## src/rtl/instruction_cache_controller_if.sv

```systemverilog
// Fetch-side and memory-side signals of the instruction cache, bundled for port connection.
// The cache uses the slave modport; whatever models the fetch stage and memory uses master.
interface instruction_cache_controller_if;
  logic [31:0]  address;
  logic [31:0]  instruction;
  logic         busywait;
  logic         mem_read;
  logic [27:0]  mem_address;
  logic [127:0] mem_readdata;
  logic         mem_busywait;
  logic [31:0]  hit_count;
  logic [31:0]  miss_count;

  modport slave (
    input  address, mem_readdata, mem_busywait,
    output instruction, busywait, mem_read, mem_address, hit_count, miss_count
  );

  modport master (
    output address, mem_readdata, mem_busywait,
    input  instruction, busywait, mem_read, mem_address, hit_count, miss_count
  );
endinterface

```

## src/rtl/instruction_cache_controller.sv

```systemverilog
// Direct-mapped read-only instruction cache with 16-byte blocks.
// Hits are served combinationally; a miss stalls fetch while one block is refilled.
module instruction_cache_controller #(
  parameter int          INDEX_BITS = 3,
  parameter logic [31:0] NOP_INSTR  = 32'h0000_0013
) (
  input logic                            clk,
  input logic                            reset,
  instruction_cache_controller_if.slave  bus
);
  localparam int NUM_BLOCKS = 1 << INDEX_BITS;
  localparam int TAG_BITS   = 28 - INDEX_BITS;
  localparam logic [31:0] SENTINEL_PC = 32'hFFFF_FFFC;

  typedef enum logic [1:0] {IDLE, MEM_READ, UPDATE} state_t;

  state_t                  state_q, state_d;
  logic [NUM_BLOCKS-1:0]   valid_q, valid_d;
  logic [TAG_BITS-1:0]     tag_q  [NUM_BLOCKS];
  logic [127:0]            data_q [NUM_BLOCKS];
  logic [27:0]             miss_addr_q, miss_addr_d;
  logic [127:0]            fill_q, fill_d;
  logic [31:0]             hit_count_q, hit_count_d;
  logic [31:0]             miss_count_q, miss_count_d;

  logic [1:0]              offset;
  logic [INDEX_BITS-1:0]   index;
  logic [INDEX_BITS-1:0]   fill_index;
  logic [TAG_BITS-1:0]     tag;
  logic                    sentinel;
  logic                    hit;
  logic                    write_en;
  logic [31:0]             instruction_c;
  logic                    busywait_c;
  logic                    mem_read_c;
  logic                    unused_addr_bits;

  assign offset           = bus.address[3:2];
  assign index            = bus.address[4 +: INDEX_BITS];
  assign tag              = bus.address[31:4+INDEX_BITS];
  assign sentinel         = (bus.address == SENTINEL_PC);
  assign hit              = valid_q[index] && (tag_q[index] == tag);
  assign fill_index       = miss_addr_q[INDEX_BITS-1:0];
  assign unused_addr_bits = ^bus.address[1:0];

  always_comb begin
    state_d       = state_q;
    valid_d       = valid_q;
    miss_addr_d   = miss_addr_q;
    fill_d        = fill_q;
    hit_count_d   = hit_count_q;
    miss_count_d  = miss_count_q;
    write_en      = 1'b0;
    instruction_c = NOP_INSTR;
    busywait_c    = 1'b0;
    mem_read_c    = 1'b0;
    case (state_q)
      IDLE: begin
        if (!sentinel) begin
          if (hit) begin
            instruction_c = data_q[index][{offset, 5'b0} +: 32];
            hit_count_d   = hit_count_q + 32'd1;
          end else begin
            busywait_c   = 1'b1;
            miss_addr_d  = bus.address[31:4];
            miss_count_d = miss_count_q + 32'd1;
            state_d      = MEM_READ;
          end
        end
      end
      MEM_READ: begin
        busywait_c = 1'b1;
        mem_read_c = 1'b1;
        if (!bus.mem_busywait) begin
          fill_d  = bus.mem_readdata;
          state_d = UPDATE;
        end
      end
      UPDATE: begin
        // The fetch address may have moved on; the fill always targets the latched block.
        busywait_c          = 1'b1;
        write_en            = 1'b1;
        valid_d[fill_index] = 1'b1;
        state_d             = IDLE;
      end
      default: state_d = IDLE;
    endcase
  end

  always_ff @(posedge clk or posedge reset) begin
    if (reset) begin
      state_q      <= IDLE;
      valid_q      <= '0;
      miss_addr_q  <= '0;
      fill_q       <= '0;
      hit_count_q  <= '0;
      miss_count_q <= '0;
    end else begin
      state_q      <= state_d;
      valid_q      <= valid_d;
      miss_addr_q  <= miss_addr_d;
      fill_q       <= fill_d;
      hit_count_q  <= hit_count_d;
      miss_count_q <= miss_count_d;
    end
  end

  // Tag and data arrays carry no reset; the valid bits alone decide a hit.
  always_ff @(posedge clk) begin
    if (write_en) begin
      data_q[fill_index] <= fill_q;
      tag_q[fill_index]  <= miss_addr_q[27:INDEX_BITS];
    end
  end

  assign bus.instruction = instruction_c;
  assign bus.busywait    = busywait_c;
  assign bus.mem_read    = mem_read_c;
  assign bus.mem_address = miss_addr_q;
  assign bus.hit_count   = hit_count_q;
  assign bus.miss_count  = miss_count_q;
endmodule

```

## src/flat_wrapper.sv

```systemverilog
// flat-port wrapper written by rule: the top's interface ports become plain ports
module instruction_cache_controller_flat 
#(
  parameter int          INDEX_BITS = 3,
  parameter logic [31:0] NOP_INSTR  = 32'h0000_0013
)
  (clk, reset, bus_address, bus_mem_readdata, bus_mem_busywait, bus_instruction, bus_busywait, bus_mem_read, bus_mem_address, bus_hit_count, bus_miss_count);
  instruction_cache_controller_if bus_i ();
  input logic clk;
  input logic reset;
  input wire logic [$bits(bus_i.address)-1:0] bus_address;
  input wire logic [$bits(bus_i.mem_readdata)-1:0] bus_mem_readdata;
  input wire logic [$bits(bus_i.mem_busywait)-1:0] bus_mem_busywait;
  output wire logic [$bits(bus_i.instruction)-1:0] bus_instruction;
  output wire logic [$bits(bus_i.busywait)-1:0] bus_busywait;
  output wire logic [$bits(bus_i.mem_read)-1:0] bus_mem_read;
  output wire logic [$bits(bus_i.mem_address)-1:0] bus_mem_address;
  output wire logic [$bits(bus_i.hit_count)-1:0] bus_hit_count;
  output wire logic [$bits(bus_i.miss_count)-1:0] bus_miss_count;
  assign bus_i.address = bus_address;
  assign bus_i.mem_readdata = bus_mem_readdata;
  assign bus_i.mem_busywait = bus_mem_busywait;
  assign bus_instruction = bus_i.instruction;
  assign bus_busywait = bus_i.busywait;
  assign bus_mem_read = bus_i.mem_read;
  assign bus_mem_address = bus_i.mem_address;
  assign bus_hit_count = bus_i.hit_count;
  assign bus_miss_count = bus_i.miss_count;
  instruction_cache_controller #(.INDEX_BITS(INDEX_BITS), .NOP_INSTR(NOP_INSTR)) u_core (.clk(clk), .reset(reset), .bus(bus_i));
endmodule
```

## config.mk

```make
export PLATFORM = ihp-sg13g2
export DESIGN_NAME = instruction_cache_controller_flat
export DESIGN_NICKNAME = d
export VERILOG_FILES = /design/src/rtl/instruction_cache_controller_if.sv /design/src/rtl/instruction_cache_controller.sv /design/src/flat_wrapper.sv
export SDC_FILE = /design/constraint.sdc
export NUM_CORES = 2
export LEC_CHECK = 0
export BUFFER_PORTS_ARGS = -buffer_cell sg13g2_buf_4
export CAP_MARGIN = 20
export CELL_PAD_IN_SITES_DETAIL_PLACEMENT = 1
export CELL_PAD_IN_SITES_GLOBAL_PLACEMENT = 1
export CORE_ASPECT_RATIO = 1.25
export CORE_MARGIN = 20
export CORE_UTILIZATION = 35
export CTS_BUF_LIST = sg13g2_buf_4
export CTS_CLUSTER_SIZE = 4
export DETAILED_ROUTE_END_ITERATION = 10
export PLACE_DENSITY = 0.69
export SLEW_MARGIN = 10
export SYNTH_ARGS = -nofsm -noshare
export SYNTH_HDL_FRONTEND = slang
export SYNTH_SLANG_ARGS = --single-unit
```

## constraint.sdc

```tcl
create_clock -name clk -period 6.17 [get_ports clk]
set_clock_uncertainty 0.05 [all_clocks]
set_input_delay 0.617 -clock clk [delete_from_list [all_inputs] [get_ports clk]]
set_output_delay 0.617 -clock clk [all_outputs]
set_load 0.05 [all_outputs]
```

==> summary.md <==
| Metric | Value |
|---|---|
| Crit Path Max Fanout | 8 |
| Rel. slew slack | 26.86% |
| DR DRC count | 0 |
| Metal4 WL | 1655 um |
| RSZ-0062 raised after global routing | no |
| Design Area, Final | 141800 um^2 |
| Die height | 692.4 um |
| Clock Tree Root | buf_4 |
| Row count | 171 |
| Die X | 561.9 um |
| Leak | 12650 nW |
| Most common cell after layout, fill and taps aside | dfrbpq_1 |
| Slew Viols, Final | 0 |
| Die footprint | 389100 um^2 |
| Syn Std Cell Area | 119200 um^2 |
| CTS max path bufs | 4 |
| DR WL/cell | 38.78 um |
| Final HPWL DP | 186100 um |
| Min cycle time layout | 4673 ps |
| Placer's final routability congestion estimate | 0.5044 |
| CTS tree | built |
| Critical path's top delay family | buffers and inverters |
| DR vias | 37930 |
| Crit-path most repeated cell | buf_1 |
| Vias in the first global route | 43814 |
| Inserted Diodes | 0 |
| Max-cap check violation count | 0 |
| Post-route ant nets | 0 |
| Fmax | 214.0 MHz |
| Finish-stage setup viols | 0 |
| Setup TNS | 0 ps |
| GR Overflow Total | 0 |
| Worst-Skew Late Latency | 740 ps |
| Tapcells | 0 |
| Metal3 Wirelength | 110900 um |
| Simple-Gate Fraction of Synth Area | 1.973% |
| Largest net degree at the start of global routing | 17 |
| Compound-gate portion of the synthesized area | 0.4567% |
| Clk slew on worst S/H paths | 30 ps |
| Largest stage delay, worst path | 740 ps |
| #FFs+latches synth | 1454 |
| Clock sinks | 1454 |
| Wirelength, routed | 247400 um |
| Distinct cell type count after synthesis | 33 |
| VDD IR max | 0.005182 V |
| I/O Buffers | 288 |
| Max-fanout violation count | 1 |
| Final Cycle Share | 75.74% |
| First DRT Iteration DRCs | 1325 |
| Core Area | 337300 um^2 |
| Synth area leader | dfrbpq_1 |
| CTS buffer count | 446 |
| Buf/Inv on CP | 7 |
| Final Hold Viols | 0 |
| Area after DPL | 132500 um^2 |
| WL Metal2 | 134900 um |
| Area Growth Syn to Fin | 18.94% |
| Worst slew pin tran | 1834 ps |
| Initial Util | 35.34% |
| Ys Warns | 1 |
| Main combinational cell family by area after synthesis | multiplexers |
| Crit Path Class | in2out |
| Most used DFF post-synth | dfrbpq_1 |
| Syn_area_per_cell | 28.89 um^2 |
| Mux cell area share after synthesis | 33.25% |
| Status | finished, violations left |
| Flip-flop and latch area | 71230 um^2 |
| Xor-xnor portion of the synthesized cell area | 1.084% |
| Failing checks | fanout limit |
| Htree depth | 6 |
| Multi-input gate area | 43820 um^2 |
| Crit path cell chain | buf_4, buf_1, buf_1, buf_1, mux2_1, mux4_1, xnor2_1, nand3_1, nor4_2, nand3_1, buf_1, buf_1, nor2_1, buf_4 |
| Arr. time, crit path | 4010 ps |
| Global-route wire length before repair | 362800 um |
| Post-layout net count | 6521 |
| Vias per cell | 5.945 |
| Total Routing Usage GR | 8.064% |
| Initial antenna violation count | 2 |
| Share of layout cells above drive strength 1 | 12.21% |
| Top Ports | 289 |
| Top post-synthesis cells by area | dfrbpq_1, mux2_1, mux4_1 |
| # fillers | 20816 |
| CP Launch Type | primary input |
| Crit path required time | 5500 ps |
| Slowest CP cell | nand3_1 |
| Worst setup EP type | primary output |
| Register area share after synthesis | 59.76% |
| Initial DRT Pass Iterations | 5 |
| Most frequent cells in the layout | dfrbpq_1, mux2_1, tiehi, buf_4, buf_1 |
| Worst min path class | reg2reg |
| Synth Instances | 4126 |
| PD cells | 217.0 nW/um^2 |
| Synth top area share | 59.76% |
report_power, final:
part	switching, W	total [W]	internal [W]
clock network	0.00249	0.00525	0.00275
logic	0.00271	0.00619	0.00348
registers	0.00136	0.0193	0.0180
total	0.00656	0.0308	0.0242
flip-flops by register name, indices dropped and copies added (netlist names):
register and cells:
u_core.fill_q 128, u_core.state_q 2, u_core.bus.miss_count 32, u_core.bus.hit_count 32
u_core.tag_q 200, u_core.valid_q 8, u_core.data_q 1024, u_core.bus.mem_address 28
cell families (layout without fill, tap and decap cells):
| kind of cell | after synthesis | count (layout) |
|---|---|---|
| muxes | 1798 | 1798 |
| other | 1 | 1224 |
| xor gates and xnor gates | 89 | 89 |
| and+or+nand+nor | 245 | 245 |
| AOI/OAI and AO/OA | 59 | 59 |
| buffers and inverters | 480 | 1511 |
| DFF | 1454 | 1454 |
cell usage after synthesis (2+ instances only):
library cell     n
buf_8            8
buf_4           16
dfrbpq_1      1454
nor4_2           9
or2_1            9
nor2_1          51
and4_1           9
xnor2_1         67
nand2_1         20
inv_1           18
nand2b_1        19
buf_1          379
mux4_1         351
o21ai_1         14
a21oi_1         43
nor3_1          17
and3_1           2
nand4_1         31
mux2_1        1447
nor4_1           7
nand3_1         21
and2_1          13
xor2_1          22
buf_16           9
nor2b_1         33
buf_2           50
worst reg2reg max path, delay by kind of cell (launching register included):
kind                   cells  stage delay (ps)
flip-flops                 1              350
multiplexers               1              210
buffers and inverters      3             1100
AND/OR/NAND/NOR            2             1510
worst paths after layout:
| kind | slack, ps | to | from | depth (start not counted) |
|---|---|---|---|---|
| max reg2reg | 2800 | u_core.data_q[2][43]$_DFFE_PP_ | u_core.state_q[1]$_DFFE_PP0P_ | 6 |
| max in group asynchronous | 4190 | u_core.bus.hit_count[19]$_DFFE_PP0P_ | reset | 8 |
| max | 1500 | bus_instruction[15] | bus_address[6] | 14 |
| min | 230 | u_core.bus.hit_count[31]$_DFFE_PP0P_ | u_core.bus.hit_count[31]$_DFFE_PP0P_ | 1 |
| min in group asynchronous | 450 | u_core.fill_q[43]$_DFFE_PP0P_ | reset | 3 |
| min reg2reg | 230 | u_core.bus.hit_count[31]$_DFFE_PP0P_ | u_core.bus.hit_count[31]$_DFFE_PP0P_ | 1 |
layer usage:
metal | track usage [%] | vias to the layer above | part of all wire (%)
Metal3 | 13.30 | 192 | 45
Metal4 | 0.03469 | 0 | 0.67
Metal1 | - | 19946 | -
Metal5 | 0 | - | 0
Metal2 | 19.47 | 17792 | 55
what timing repair did:
item | CTS | global route
hold buffers | 154 | 0
setup buffers | 0 | 0
endpoints found under the setup margin | 0 | 0
endpoints found under the hold margin | 154 | 0
resized for setup | 0 | 0
final cells by class:
class	count	area share (%)
tie cells	1224	6.267
clock buffers	465	4.761
multi-input cells	2191	30.91
flip-flops and latches	1454	50.25
repair buffers	1023	7.723
clock inverters	5	0.02048
inverters	18	0.06912
stage by stage:
step                      utilization, %  power [W]  hold WS (ps)  setup slack (ps)  cells
after floorplan                        -    0.02350         234.8              1404   5349
after global placement             39.28    0.02547         225.3              1319   5756
after detailed placement           39.28    0.02569         226.9              1366   5756
after CTS                          42.03    0.03096         239.3              1355   6380
after global routing               42.03    0.03215         160.2              1129   6380
final                              42.03    0.03076         233.2              1497   6380
Power figures use the tool's default switching activity.
